### config.mk
export PLATFORM = ihp-sg13g2
export DESIGN_NAME = mips_mdu_alu
export DESIGN_NICKNAME = d
export VERILOG_FILES = /design/src/rtl/mips_mdu_alu.sv
export SDC_FILE = /design/constraint.sdc
export NUM_CORES = 1
export LEC_CHECK = 0
export ABC_AREA = 1
export BUFFER_PORTS_ARGS = -buffer_cell sg13g2_buf_2
export CORE_UTILIZATION = 57
export CTS_CLUSTER_DIAMETER = 40
export DETAILED_ROUTE_END_ITERATION = 8
export HOLD_SLACK_MARGIN = 0.1
export PLACE_DENSITY = 0.78
export SLEW_MARGIN = 5
export SYNTH_ARGS = -nofsm -noshare
export SYNTH_HDL_FRONTEND = slang
export SYNTH_SLANG_ARGS = --single-unit
### constraint.sdc
create_clock -name clk -period 2.1 [get_ports clk]
set_clock_uncertainty 0.2 [all_clocks]
set_input_delay 0.21 -clock clk [delete_from_list [all_inputs] [get_ports clk]]
set_output_delay 0.21 -clock clk [all_outputs]
set_load 0.05 [all_outputs]
### src/rtl/mips_mdu_alu.sv
// W-bit MIPS execute unit: single-cycle ALU with a registered result, plus an iterative
// unsigned multiply/divide unit with HI/LO registers and a start/busy/done handshake.
module mips_mdu_alu #(
    parameter int unsigned W  = 8,
    parameter int unsigned CW = $clog2(W) + 1
) (
    input  logic         clk,
    input  logic         reset_n,
    input  logic         start,
    input  logic [3:0]   op,
    input  logic [W-1:0] a,
    input  logic [W-1:0] b,
    output logic         busy,
    output logic         done,
    output logic [W-1:0] result,
    output logic         zero,
    output logic         overflow,
    output logic         div_by_zero,
    output logic [W-1:0] hi,
    output logic [W-1:0] lo
);

    localparam logic [1:0] StIdle = 2'd0;
    localparam logic [1:0] StMul  = 2'd1;
    localparam logic [1:0] StDiv  = 2'd2;
    localparam logic [1:0] StDone = 2'd3;

    localparam logic [3:0] OpAdd   = 4'b0000;
    localparam logic [3:0] OpSub   = 4'b0001;
    localparam logic [3:0] OpAnd   = 4'b0010;
    localparam logic [3:0] OpOr    = 4'b0011;
    localparam logic [3:0] OpNor   = 4'b0100;
    localparam logic [3:0] OpSlt   = 4'b0101;
    localparam logic [3:0] OpSltu  = 4'b0110;
    localparam logic [3:0] OpXor   = 4'b0111;
    localparam logic [3:0] OpMultu = 4'b1000;
    localparam logic [3:0] OpDivu  = 4'b1001;
    localparam logic [3:0] OpMfhi  = 4'b1010;
    localparam logic [3:0] OpMflo  = 4'b1011;

    logic [1:0]    state_q, state_d;
    logic [CW-1:0] cnt_q, cnt_d;
    logic [W-1:0]  work_hi_q, work_hi_d, work_lo_q, work_lo_d, opnd_q, opnd_d;
    logic [W-1:0]  result_q, result_d, hi_q, hi_d, lo_q, lo_d;
    logic          zero_q, zero_d, ovf_q, ovf_d, dbz_q, dbz_d;

    logic [W-1:0] sum, diff, alu_res;
    logic         alu_ovf;

    assign sum  = a + b;
    assign diff = a - b;

    always_comb begin
        alu_res = '0;
        alu_ovf = 1'b0;
        case (op)
            OpAdd: begin
                alu_res = sum;
                alu_ovf = (a[W-1] == b[W-1]) && (sum[W-1] != a[W-1]);
            end
            OpSub: begin
                alu_res = diff;
                alu_ovf = (a[W-1] != b[W-1]) && (diff[W-1] != a[W-1]);
            end
            OpAnd:  alu_res = a & b;
            OpOr:   alu_res = a | b;
            OpNor:  alu_res = ~(a | b);
            OpSlt:  alu_res = {{(W-1){1'b0}}, $signed(a) < $signed(b)};
            OpSltu: alu_res = {{(W-1){1'b0}}, a < b};
            OpXor:  alu_res = a ^ b;
            OpMfhi: alu_res = hi_q;
            OpMflo: alu_res = lo_q;
            default: alu_res = '0;
        endcase
    end

    // MUL: work_hi accumulates, work_lo holds the multiplier and shifts in product bits.
    // DIV: work_hi is the partial remainder, work_lo shifts dividend out and quotient in.
    logic [W:0]   mul_sum, div_shift, div_trial;
    logic [W-1:0] iter_hi, iter_lo;

    assign mul_sum   = {1'b0, work_hi_q} + (work_lo_q[0] ? {1'b0, opnd_q} : '0);
    assign div_shift = {work_hi_q, work_lo_q[W-1]};
    assign div_trial = div_shift - {1'b0, opnd_q};

    always_comb begin
        if (state_q == StMul) begin
            iter_hi = mul_sum[W:1];
            iter_lo = {mul_sum[0], work_lo_q[W-1:1]};
        end else if (!div_trial[W]) begin
            iter_hi = div_trial[W-1:0];
            iter_lo = {work_lo_q[W-2:0], 1'b1};
        end else begin
            iter_hi = div_shift[W-1:0];
            iter_lo = {work_lo_q[W-2:0], 1'b0};
        end
    end

    always_comb begin
        state_d   = state_q;
        cnt_d     = cnt_q;
        work_hi_d = work_hi_q;
        work_lo_d = work_lo_q;
        opnd_d    = opnd_q;
        result_d  = result_q;
        zero_d    = zero_q;
        ovf_d     = ovf_q;
        dbz_d     = dbz_q;
        hi_d      = hi_q;
        lo_d      = lo_q;
        if (state_q == StMul || state_q == StDiv) begin
            work_hi_d = iter_hi;
            work_lo_d = iter_lo;
            cnt_d     = cnt_q - CW'(1);
            if (cnt_q == CW'(1)) begin
                state_d  = StDone;
                hi_d     = iter_hi;
                lo_d     = iter_lo;
                result_d = iter_lo;
                zero_d   = (iter_lo == '0);
            end
        end else if (start) begin
            ovf_d = 1'b0;
            dbz_d = 1'b0;
            if (op == OpMultu) begin
                state_d   = StMul;
                cnt_d     = CW'(W);
                work_hi_d = '0;
                work_lo_d = b;
                opnd_d    = a;
            end else if (op == OpDivu && b == '0) begin
                state_d  = StDone;
                hi_d     = a;
                lo_d     = '1;
                result_d = '1;
                zero_d   = 1'b0;
                dbz_d    = 1'b1;
            end else if (op == OpDivu) begin
                state_d   = StDiv;
                cnt_d     = CW'(W);
                work_hi_d = '0;
                work_lo_d = a;
                opnd_d    = b;
            end else begin
                state_d  = StDone;
                result_d = alu_res;
                zero_d   = (alu_res == '0);
                ovf_d    = alu_ovf;
            end
        end else if (state_q == StDone) begin
            state_d = StIdle;
        end
    end

    always_ff @(posedge clk or negedge reset_n) begin
        if (!reset_n) begin
            state_q   <= StIdle;
            cnt_q     <= '0;
            work_hi_q <= '0;
            work_lo_q <= '0;
            opnd_q    <= '0;
            result_q  <= '0;
            zero_q    <= 1'b0;
            ovf_q     <= 1'b0;
            dbz_q     <= 1'b0;
            hi_q      <= '0;
            lo_q      <= '0;
        end else begin
            state_q   <= state_d;
            cnt_q     <= cnt_d;
            work_hi_q <= work_hi_d;
            work_lo_q <= work_lo_d;
            opnd_q    <= opnd_d;
            result_q  <= result_d;
            zero_q    <= zero_d;
            ovf_q     <= ovf_d;
            dbz_q     <= dbz_d;
            hi_q      <= hi_d;
            lo_q      <= lo_d;
        end
    end

    assign busy        = (state_q == StMul) || (state_q == StDiv);
    assign done        = (state_q == StDone);
    assign result      = result_q;
    assign zero        = zero_q;
    assign overflow    = ovf_q;
    assign div_by_zero = dbz_q;
    assign hi          = hi_q;
    assign lo          = lo_q;

endmodule

## Yosys cells after proc, flatten, opt, wreduce, memory -nomap -nowiden

Index checks and enable logic that the tools add are counted.

| storage, ports and cells | value |
|---|---|
| register bits after elaboration | 57 |
| input port bits | 23 |
| output and inout bits | 29 |

| operators by class | value |
|---|---|
| $add $sub $neg | 5 |
| $lt $le $gt $ge | 2 |
| eq/ne operators | 24 |
| multiplexer cells | 58 |
| bitwise gates (word level) | 5 |
| reductions and logical operators | 19 |

Operators by type and width:

| cell | number |
|---|---|
| 8-bit 2-to-1 mux | 32 |
| 8-bit case mux with 10 select lines | 1 |
| 8-bit zero test | 3 |
| 4-bit 2-to-1 mux | 5 |
| 4-bit by 3-bit == test with 1-bit output (second input constant) | 4 |
| 4-bit == test (second input constant) | 4 |
| 8-bit < comparator | 2 |
| 1-bit 2-to-1 mux | 14 |
| 4-bit AND reduction | 3 |
| 2-bit 2-to-1 mux | 5 |
| 8-bit by 8-bit adder with 9-bit output | 1 |
| 9-bit by 8-bit subtractor with 9-bit output | 1 |
| 8-bit adder | 1 |
| 8-bit bitwise AND | 1 |
| 4-bit by 1-bit == test with 1-bit output (second input constant) | 2 |
| 4-bit by 2-bit == test with 1-bit output (second input constant) | 2 |
| 8-bit NOT | 1 |
| 8-bit OR | 1 |
| 8-bit subtractor | 1 |
| 8-bit bitwise XOR | 1 |
| 2-bit nonzero test | 3 |
| 3-bit nonzero test | 2 |
| 2-bit == test (second input constant) | 2 |
| 4-bit zero test | 1 |
| 14 further kinds | 20 |

## Longest topological paths before layout

Gate-level depths: netlist of the first run.

| logic depth | value |
|---|---|
| depth in word-level cells | 9 |
| gate-level depth with buffers | 22 |

## Worst setup path before layout of the first run

No wires, ideal clock.

| path | value |
|---|---|
| path kind | input -> register |
| start | in b[1] |
| end | reg zero_q, in the netlist zero |
| setup time | 0.118 ns |
| data arrival time | 1.462 ns |
| required time | 1.782 ns |
| path slack | 0.320 ns |
| stages on the path | 22 |
| buffers on the path | 1 |
| cell sequence | buf_8 > xnor2_1 > o21ai_1 > o21ai_1 > nand2_2 > nand2_2 > nand2b_2 > nand2_2 > nand2_2 > nand2_2 > nand2_2 > nand2_2 > nand2_2 > nand2_2 > nand2_2 > nand2_2 > nand3_1 > nor2_2 > nand2_2 > nand2_2 > nand2_2 > nand2_2 |

| between the ends | value |
|---|---|
| cells in the longest elaborated chain, start to end | 9 |
| elaborated cells between the ends (all ways) | 19 |
| classes of those cells | add/sub (2); order compare (2); eq/ne (1); mux (6); bitwise (4); reduce/logical (4) |

Ends and longest elaborated chain:

| element | RTL line | RTL |
|---|---|---|
| start, declared | 12 | `input logic [W-1:0] b,` |
| branches (longest 9 deep; another with 8-bit subtractor) | - |  |
| end signal, assigned | 175 | `zero_q <= zero_d;` |
| end, declared | 45 | `logic zero_q, zero_d, ovf_q, ovf_d, dbz_q, dbz_d;` |

Several ways; the timed one is not identified. The select of a mux whose other input is x is not followed.
A chain may end at the register's enable or synchronous reset.

## Worst setup path after layout of the first run

| path | value |
|---|---|
| start | in b[4] |
| end | reg dbz_q, in the netlist div_by_zero |

| between the ends | value |
|---|---|
| cells in the longest elaborated chain, start to end | 4 |

Ends and longest elaborated chain:

| element | RTL line | RTL |
|---|---|---|
| 8-bit zero test | 131 | `end else if (op == OpDivu && b == '0) begin` |
| 1-bit logical AND | 131 |  |
| 1-bit 2-to-1 mux | 131 |  |
| 1-bit 2-to-1 mux | 125 | `if (op == OpMultu) begin` |
| end signal, assigned | 177 | `dbz_q <= dbz_d;` |
| end, declared | 45 |  |

Every way passes these cells.

==> impl_metrics.toml, run 1 <==
[layout]
design_area_um2 = 9620
area_growth_pct = 19.3
post_route_cells_drive_above_1_share = 0.174
fillCellCount = 708
register_area_um2 = 2800
post-route-util = 0.693
antenna_cells = 0
multiInputGateArea_um2 = 4480
nNetsFinal = 824

[synthesis]
synth_common_cells = "122 x nand2_1, 93 x inv_1, 78 x nor2_1"
synth-compound-area-share = 0.191
synth_xor_area_frac = 0.0216
synth_top_cell_by_area = "dfrbpq_1"
synthTopCellsByArea = "dfrbpq_1 35%, nand2_1 11%, o21ai_1 7.6%"
synth-simple-area-share = 0.325
synth.area.mux_share = 0.00675
syn_nets = 697
synth.most_common_cell = "nand2_1"
ys.flop_type = "dfrbpq_1"
synth_comb_area_leader = "simple AND/OR/NAND/NOR gates"
ys_types = 32
yosys_warnings = 1
syn_avg_cell_area_um2 = 12.0
netlist.area_leader.share = 0.346
synthesis.area_um2 = 8070
syn_inst = 674
seq_area_frac_synth = 0.346
ys_ff_latch = 57

[critical_path]
start_kind = "input port"
reg2reg_slack_ns = 0.13
end_kind = "register"
r2r_end = "hi[7]"
r2r_cells = 19
path_class = "in -> reg"
cp.required_ns = 2.11
crit-reg2reg-launch = "opnd_q[1]"
worst_ep_arrival_time_ns = 2.06
crit_fanout = 4

[min_path]
hold_start = "result[1]"
holdPathEnd = "result[1]"
hold_depth = 2
min_path_type = "reg -> reg"

[clock_network]
clock-root-buffer = "buf_4"
clkSinkCount = 57
clock_latency_ns = 0.33
cts.path.max_buffers = 2
cts_buffers = 17
path_clk_slew_ns = 0.03
cts_htree_levels = 4
cts_tree = "done"

[sta]
slew_viol_final = 0
worst_hold_slack_ns = 0.101
fin_crit_sh = 0.977
rsz0062_at_grt = "yes"
timing.fmax_ghz = 0.488
drv_fanout = 1
worst_pin_slew_ns = 0.371
slew_headroom = 0.852
setup_viol = 0
hold_viol = 0
layout_setup_ws_ns = 0.0493
fin_crit_ns = 2.05

[power]
p_per_area_nw_per_um2 = 722
internal_power_w = 0.00399
vdd_drop_max_v = 0.0150
p_sw_frac = 0.426
p_leak_nw = 325
power.switching_w = 0.00296
seq_power_share = 0.363
total_power_w = 0.00694
clkPwrFrac = 0.133
p_comb_frac = 0.504

[floorplanning]
taps = 0
io_pins = 52
rows = 31
die_w_um = 154
die_h_um = 154
dieArea_um2 = 23700
start_util = 0.581
coreArea_um2 = 13900

[run_status]
violations = "fanout limit"
status = "finished with violations"

[global_routing]
grt_util_all_layers = 0.119
grt_overflow = 0
first_global_vias = 4972
grt_pass1_wl_um = 32100
grt_start_max_net_pins = 17
antenna_found_initial = 0

[placement]
post-place-ws_ns = -0.0485
port_buffers = 51
gp_congestion = 0.557
dp_hpwl_um = 15900
postPlaceCellArea_um2 = 8550

[routing]
dr_total_vias = 5273
wire_per_inst_um = 25.6
drt-initial-drc-count = 536
viasPerCell = 6.54
wl_um = 20600
drcViolationCount = 0
dr.pass1.iters = 4
ant_nets = 0

[job]
cap_violations = 0
-- power by group through the flow --
stage	Combinational [W]	Clock (W)	Sequential, W
6_report	0.00350	0.000925	0.00252
3_5_place_dp	0.00319	0	0.00251
5_1_grt	0.00384	0.000984	0.00256
2_1_floorplan	0.00204	0	0.00274
3_3_place_gp	0.00314	0	0.00250
4_1_cts	0.00328	0.000932	0.00250
-- stage by stage --
step,std cells,TNS [ns]
floorplan,674,0
global placement,745,-0.000765
detailed placement,745,-0.0485
CTS,796,0
global route,806,-0.179
finish,806,0
-- how the worst max path moves through the flow --
| stage | start | end | slack [ns] |
|---|---|---|---|
| after floorplan | b[1] | zero | 0.32 |
| after global placement | a[2] | zero | -0.0008 |
| after detailed placement | a[2] | zero | -0.05 |
| after CTS | b[3] | zero | 0.05 |
| after global routing | work_hi_q[1] | hi[4] | -0.04 |
| final | b[4] | div_by_zero | 0.05 |
-- layer usage --
metal,vias to the layer above,global-route usage,routed length [um]
Metal1,2505,-,-
Metal4,18,0.0143,2630
Metal5,-,0,103
Metal2,2338,0.302,9430
Metal3,412,0.177,8460
-- registers in the layout (all words and copies together) (netlist names) --
| register | cells |
|---|---|
| div_by_zero | 1 |
| state_q | 2 |
| opnd_q | 8 |
| overflow | 1 |
| result | 8 |
| work_hi_q | 8 |
| lo | 8 |
| zero | 1 |
| work_lo_q | 8 |
| hi | 8 |
| cnt_q | 4 |
-- kinds of logic after synthesis --
logic type             count (synthesis)
AO/OA/AOI/OAI                        158
XOR/XNOR                              12
buffers and inverters                125
flip-flops                            57
multiplexers                           3
AND/OR/NAND/NOR                      319
-- worst max-delay path, cell delays in order --
cell	delay, ns
dlygate4sd3_1	0.36
buf_2	0.12
inv_1	0.08
nand3_1	0.13
nor3_2	0.14
nand2_1	0.12
dlygate4sd3_1	0.43
a21oi_1	0.08
dlygate4sd3_1	0.38
-- final cells by class --
cell class	count	share of cell area
Multi-Input combinational cell	492	0.466
Sequential cell	57	0.291
Timing Repair Buffer	135	0.141
Inverter	98	0.0579
Clock buffer	17	0.0407
Clock inverter	7	0.00396
-- what timing repair did --
| action | CTS | global route |
|---|---|---|
| resized for setup | 0 | 36 |
| hold buffers | 27 | 2 |
| hold endpoints to repair | 36 | 2 |
| endpoints found under the setup margin | 0 | 28 |
| setup buffers | 0 | 11 |
-- cells in the final DEF (no fill, tap or decap), drive strengths merged, types with 11 or more instances in the layout --
cell         instances
nand2              146
a22oi               28
nor2                80
xnor2               11
a21oi               52
buf                124
dfrbpq              57
nand3               44
inv                105
nor2b               12
o21ai               68
dlygate4sd3         26
No activity file was read; power rests on OpenSTA's default activity.
==> run 2: changes to the inputs <==
Settings changed: CELL_PAD_IN_SITES_DETAIL_PLACEMENT set to 0, CELL_PAD_IN_SITES_GLOBAL_PLACEMENT set to 1, CORE_UTILIZATION 57 to 46, PLACE_DENSITY 0.78 to not set, PLACE_DENSITY_LB_ADDON set to 0.1.
==> run 2 against run 1 <==
Net effect:
- the run still ends with fanout limit unresolved
- global-route usage shrank 1.8 points
- sequential power about the same
- die area grew 18%
- utilization decreased by 13 points
- routed wire length decreased by 0.28%
- critical path depth rose by 11
- setup slack better by 0.11 ns
- final cell count up 0.74%
- design area shrank 0.23%
- non-clock buffer count rose by 6
- maximum frequency increased by 5.7%
- critical path type is now reg -> reg
- critical endpoint is now result[0]
==> impl_metrics.toml, run 2 (same netlist as run 1, synthesis figures left out) <==
[min_path]
hold_depth = 2
min_path_type = "reg -> reg"

[routing]
wl_um = 20600
dr.pass1.iters = 4
ant_nets = 0
dr_total_vias = 4955
wire_per_inst_um = 25.3
drcViolationCount = 0
viasPerCell = 6.10
drt-initial-drc-count = 310

[global_routing]
grt_overflow = 0
first_global_vias = 4813
grt_pass1_wl_um = 32200
grt-busiest-layer = "Metal2"
grt_use_metal2 = 0.265
grt_start_max_net_pins = 17
use_metal3 = 0.150
antenna_found_initial = 0
grtUsagemetal4 = 0.00439
grt_util_all_layers = 0.101

[layout]
design_area_um2 = 9600
final_common_cell = "nand2_1"
post-route-util = 0.566
final_cell_count_no_fill = 812
register_area_um2 = 2800
antenna_cells = 0
multiInputGateArea_um2 = 4430
post_route_cells_drive_above_1_share = 0.158
most-common-layout-cells = "117 x nand2_1, 99 x inv_1, 74 x nor2_1"
area_growth_pct = 19.0
fillCellCount = 1039
nNetsFinal = 830

[run_status]
status = "finished with violations"
violations = "fanout limit"

[power]
vdd_drop_max_v = 0.0252
p_per_area_nw_per_um2 = 719
p_leak_nw = 503

[critical_path]
r2r_cells = 20
cp.required_ns = 2.09
reg2reg_slack_ns = 0.16
crit_fanout = 8
end_kind = "register"
path_class = "reg -> reg"
worst_ep_arrival_time_ns = 1.93
start_kind = "register"

[floorplanning]
taps = 0
start_util = 0.476
dieArea_um2 = 28000
die_h_um = 167
rows = 34
coreArea_um2 = 17000
die_w_um = 167
io_pins = 52

[sta]
layout_setup_ws_ns = 0.159
drv_fanout = 1
fin_crit_ns = 1.94
timing.fmax_ghz = 0.515
hold_viol = 0
worst_pin_slew_ns = 0.377
slew_viol_final = 0
slew_headroom = 0.850
fin_crit_sh = 0.924
rsz0062_at_grt = "yes"
setup_viol = 0
finalSetupTns_ns = 0

[clock_network]
clock_latency_ns = 0.32
cts_htree_levels = 4
cts_tree = "done"
path_clk_slew_ns = 0.03
cts_buffers = 17
clkSinkCount = 57
clock-root-buffer = "buf_4"
cts.path.max_buffers = 2

[placement]
dp_hpwl_um = 16600
port_buffers = 51
post-place-cells = 753
gp_congestion = 0.498
post-place-ws_ns = -0.0573
postPlaceCellArea_um2 = 8630

[job]
cap_violations = 0
-- run 2: cell types whose count changed in the layout (fill, tap and decap cells not counted), moves of 2 or more --
cell / change
buf_1: +6
nand2_1: +6
nand2_2: -6
buf_2: +4
inv_1: +3
buf_4: -2
buf_8: +2
dlygate4sd2_1: -2
dlygate4sd3_1: -2
inv_2: -2
nor2b_1: +2
nor2b_2: -2
-- run 2: worst max-delay path, cell delays in order, from the launching register on --
cell	delay [ns]
dfrbpq_1	0.19
inv_2	0.06
nor2_1	0.10
a21oi_2	0.06
nand2_2	0.05
nand3_1	0.10
nand2_2	0.07
nand2_2	0.05
nand2_2	0.04
nand2_1	0.06
nand3_1	0.06
nand3_1	0.09
nand2_1	0.05
nand2_1	0.06
nand2_2	0.08
buf_2	0.10
nand2_2	0.06
nand3_1	0.05
buf_2	0.11
o21ai_1	0.07
o21ai_1	0.10
-- run 2: metrics by stage --
| stage | power, W | hold WS, ns |
|---|---|---|
| 2_1_floorplan | 0.00478 | 0.0814 |
| 3_3_place_gp | 0.00573 | 0.0787 |
| 3_5_place_dp | 0.00578 | 0.0802 |
| 4_1_cts | 0.00677 | 0.102 |
| 5_1_grt | 0.00740 | 0.110 |
| 6_report | 0.00691 | 0.0990 |
-- run 2: routing by layer --
metal	share of wire	routed length (um)
Metal2	0.51	10600
Metal3	0.42	8660
Metal4	0.064	1320
Metal5	0.00092	19
-- run 2: timing repair --
action | 4_1_cts | 5_1_grt
gates resized for setup | 0 | 17
setup endpoints to repair | 0 | 23
hold buffers | 22 | 3
hold endpoints to repair | 39 | 3
setup buffers | 0 | 11
-- run 2: path summary, 6_finish.rpt --
path	start	to
worst min-delay path	result[5]	result[5]
max in group asynchronous	reset_n	work_lo_q[2]
worst min register to register	result[5]	result[5]
min in group asynchronous	reset_n	result[4]
worst max register to register	work_hi_q[0]	result[0]
worst max-delay path	work_hi_q[0]	result[0]
-- run 2: layout make-up --
class / count / share of cell area
multi-input combinational: 492 / 0.462
clock inverter: 7 / 0.00397
timing repair buffer: 141 / 0.145
clock buffer: 17 / 0.0408
sequential: 57 / 0.291
inverter: 98 / 0.0571
-- run 2: power by group --
group	switching [W]	internal [W]
Sequential	0.000301	0.00221
Combinational	0.00225	0.00123
Clock	0.000337	0.000582
==> run 3: changes to the inputs <==
Settings changed: CORE_ASPECT_RATIO set to 0.6.
Clock period 2.1 ns to 2.2 ns, I/O delays scaled along.
==> run 3 against run 2 <==
Net effect:
- highest routed layer unchanged
- flip-flop and latch count is the same
- final cell count shrank 1.6%
- critical path depth shrank 2
- utilization grew 2.0 points
- design area grew 2.1%
- setup slack lost 0.090 ns
- the run still ends with fanout limit unresolved
- non-clock buffer count shrank 13
- register-to-register slack gained 0.02 ns
==> impl_metrics.toml, run 3 (same netlist as run 1, synthesis figures left out) <==
[run_status]
status = "finished with violations"
violations = "fanout limit"

[critical_path]
start_kind = "input port"
critical_path.most_common_cell = "nand2_2"
cp_top_family = "simple AND/OR/NAND/NOR gates"
cpPeakStageDelay_ns = 0.38
crit_fanout = 5
end_kind = "register"
cp.required_ns = 2.18
worstPathCellList = "dlygate4sd3_1 -> buf_2 -> nor2_1 -> nor2_2 -> nand2_1 -> inv_2 -> o21ai_1 -> nand3_1 -> nand3_1 -> nand4_1 -> buf_4 -> nor2b_1 -> nand2_1 -> nor2_2 -> nand2_2 -> nand2_2 -> nand2_2 -> nand2_2"
cp_slowest_cell = "dlygate4sd3_1"
worst_ep_arrival_time_ns = 2.11
path_class = "in -> reg"
crit_buf_inv = 4

[min_path]
min_path_type = "reg -> reg"

[placement]
post-place-cells = 748
gp_congestion = 0.480
port_buffers = 51
post-place-ws_ns = -0.0349
dp_hpwl_um = 17300

[clock_network]
clock_latency_ns = 0.29
clkSinkCount = 57
cts_htree_levels = 4
path_clk_slew_ns = 0.03
clock-root-buffer = "buf_8"
cts.path.max_buffers = 2
cts_buffers = 17
cts_tree = "done"

[sta]
slew_viol_final = 0
hold_viol = 0
setup_viol = 0
fin_crit_sh = 0.969
fin_crit_ns = 2.13
layout_setup_ws_ns = 0.0693
drv_fanout = 1
finalSetupTns_ns = 0
timing.fmax_ghz = 0.469
slew_headroom = 0.819
worst_pin_slew_ns = 0.453

[routing]
drcViolationCount = 0
wl_metal3_um = 11600
wl_um = 21900
dr_total_vias = 4991
metal2_length_um = 9270
wire_per_inst_um = 27.4
dr.pass1.iters = 5
viasPerCell = 6.25
drt-initial-drc-count = 364
ant_nets = 0
metal4_length_um = 796

[floorplanning]
rows = 26
coreArea_um2 = 16700
taps = 0
start_util = 0.482
die_w_um = 206
die_h_um = 138
io_pins = 52
dieArea_um2 = 28300

[global_routing]
antenna_found_initial = 0
grt_overflow = 0
grt_start_max_net_pins = 17
grt_util_all_layers = 0.103
grt_pass1_wl_um = 33200
first_global_vias = 5034

[power]
p_leak_nw = 492
vdd_drop_max_v = 0.0616
p_per_area_nw_per_um2 = 729
total_power_w = 0.00715

[job]
cap_violations = 0

[layout]
antenna_cells = 0
most-common-layout-cells = "118 x nand2_1, 100 x inv_1, 76 x nor2_1"
nNetsFinal = 817
final_cell_count_no_fill = 799
post-route-util = 0.586
final_common_cell = "nand2_1"
area_growth_pct = 21.6
post_route_cells_drive_above_1_share = 0.144
run 3: changes by cell type in the layout (fill, tap and decap cells not counted), moves of 2 or more:
cell | previous run | this run
dfrbpq_1 | 54 | 57
buf_1 | 56 | 47
buf_2 | 57 | 54
nor2_1 | 74 | 76
buf_16 | 0 | 16
dfrbpq_2 | 3 | 0
nor2_2 | 6 | 4
buf_8 | 18 | 1
run 3: worst register-to-register path, stage by stage (launching register included):
cell and delay, ns:
dfrbpq_1 0.18, inv_1 0.09, nand2_2 0.08, a21oi_2 0.09, nand2_1 0.08, nand3_1 0.07, nand2_2 0.08, nand2_2 0.04
nand2_2 0.05, nand2_1 0.05, nand3_1 0.09, nand3_1 0.07, nand3_1 0.09, nand2_2 0.07, buf_4 0.13, nand2_1 0.06
nand2_1 0.04, nand3_1 0.06, nand2_1 0.04, nand2_1 0.11, a21oi_1 0.11
run 3: area by class of cell:
class / count / area (um2)
Clock buffer: 17 / 749
Clock inverter: 7 / 38.1
Fill cell: 965 / 6940
Inverter: 98 / 546
Multi-Input combinational cell: 492 / 4410
Sequential cell: 57 / 2790
Timing Repair Buffer: 128 / 1270
run 3: repair_timing:
action,CTS,global route
setup buffers,0,2
endpoints found under the setup margin,0,12
hold buffers,25,0
gates resized for setup,0,7
hold endpoints to repair,31,0
run 3: power breakdown:
part	internal, W	total [W]	switching (W)
clock	0.00110	0.00153	0.000430
sequential	0.00211	0.00241	0.000300
combinational	0.00106	0.00322	0.00216
total	0.00426	0.00715	0.00289
run 3: stage by stage:
stage	cell area (um2)	hold WS, ns
global placement	8560	0.0813
floorplan	8070	0.0814
CTS	9760	0.105
global route	9810	0.127
detailed placement	8560	0.0864
finish	9810	0.102
run 3: per-layer routing:
metal   part of all wire  GRT usage  vias up
Metal1                 -          -     2497
Metal2              0.42      0.203     2307
Metal3              0.53      0.203      171
Metal4             0.036    0.00264       16
Metal5            0.0093    0.00285        -
run 3: path summary, 6_finish.rpt:
check                             start    endpoint  slack, ns  cells after the start
max                                a[3]        zero       0.07                     18
min                           result[2]   result[2]       0.10                      2
max reg2reg                work_lo_q[7]       hi[0]       0.18                     20
min reg2reg                   result[2]   result[2]       0.10                      2
max in group asynchronous       reset_n       lo[6]       0.96                      4
min in group asynchronous       reset_n  state_q[0]       0.33                      2
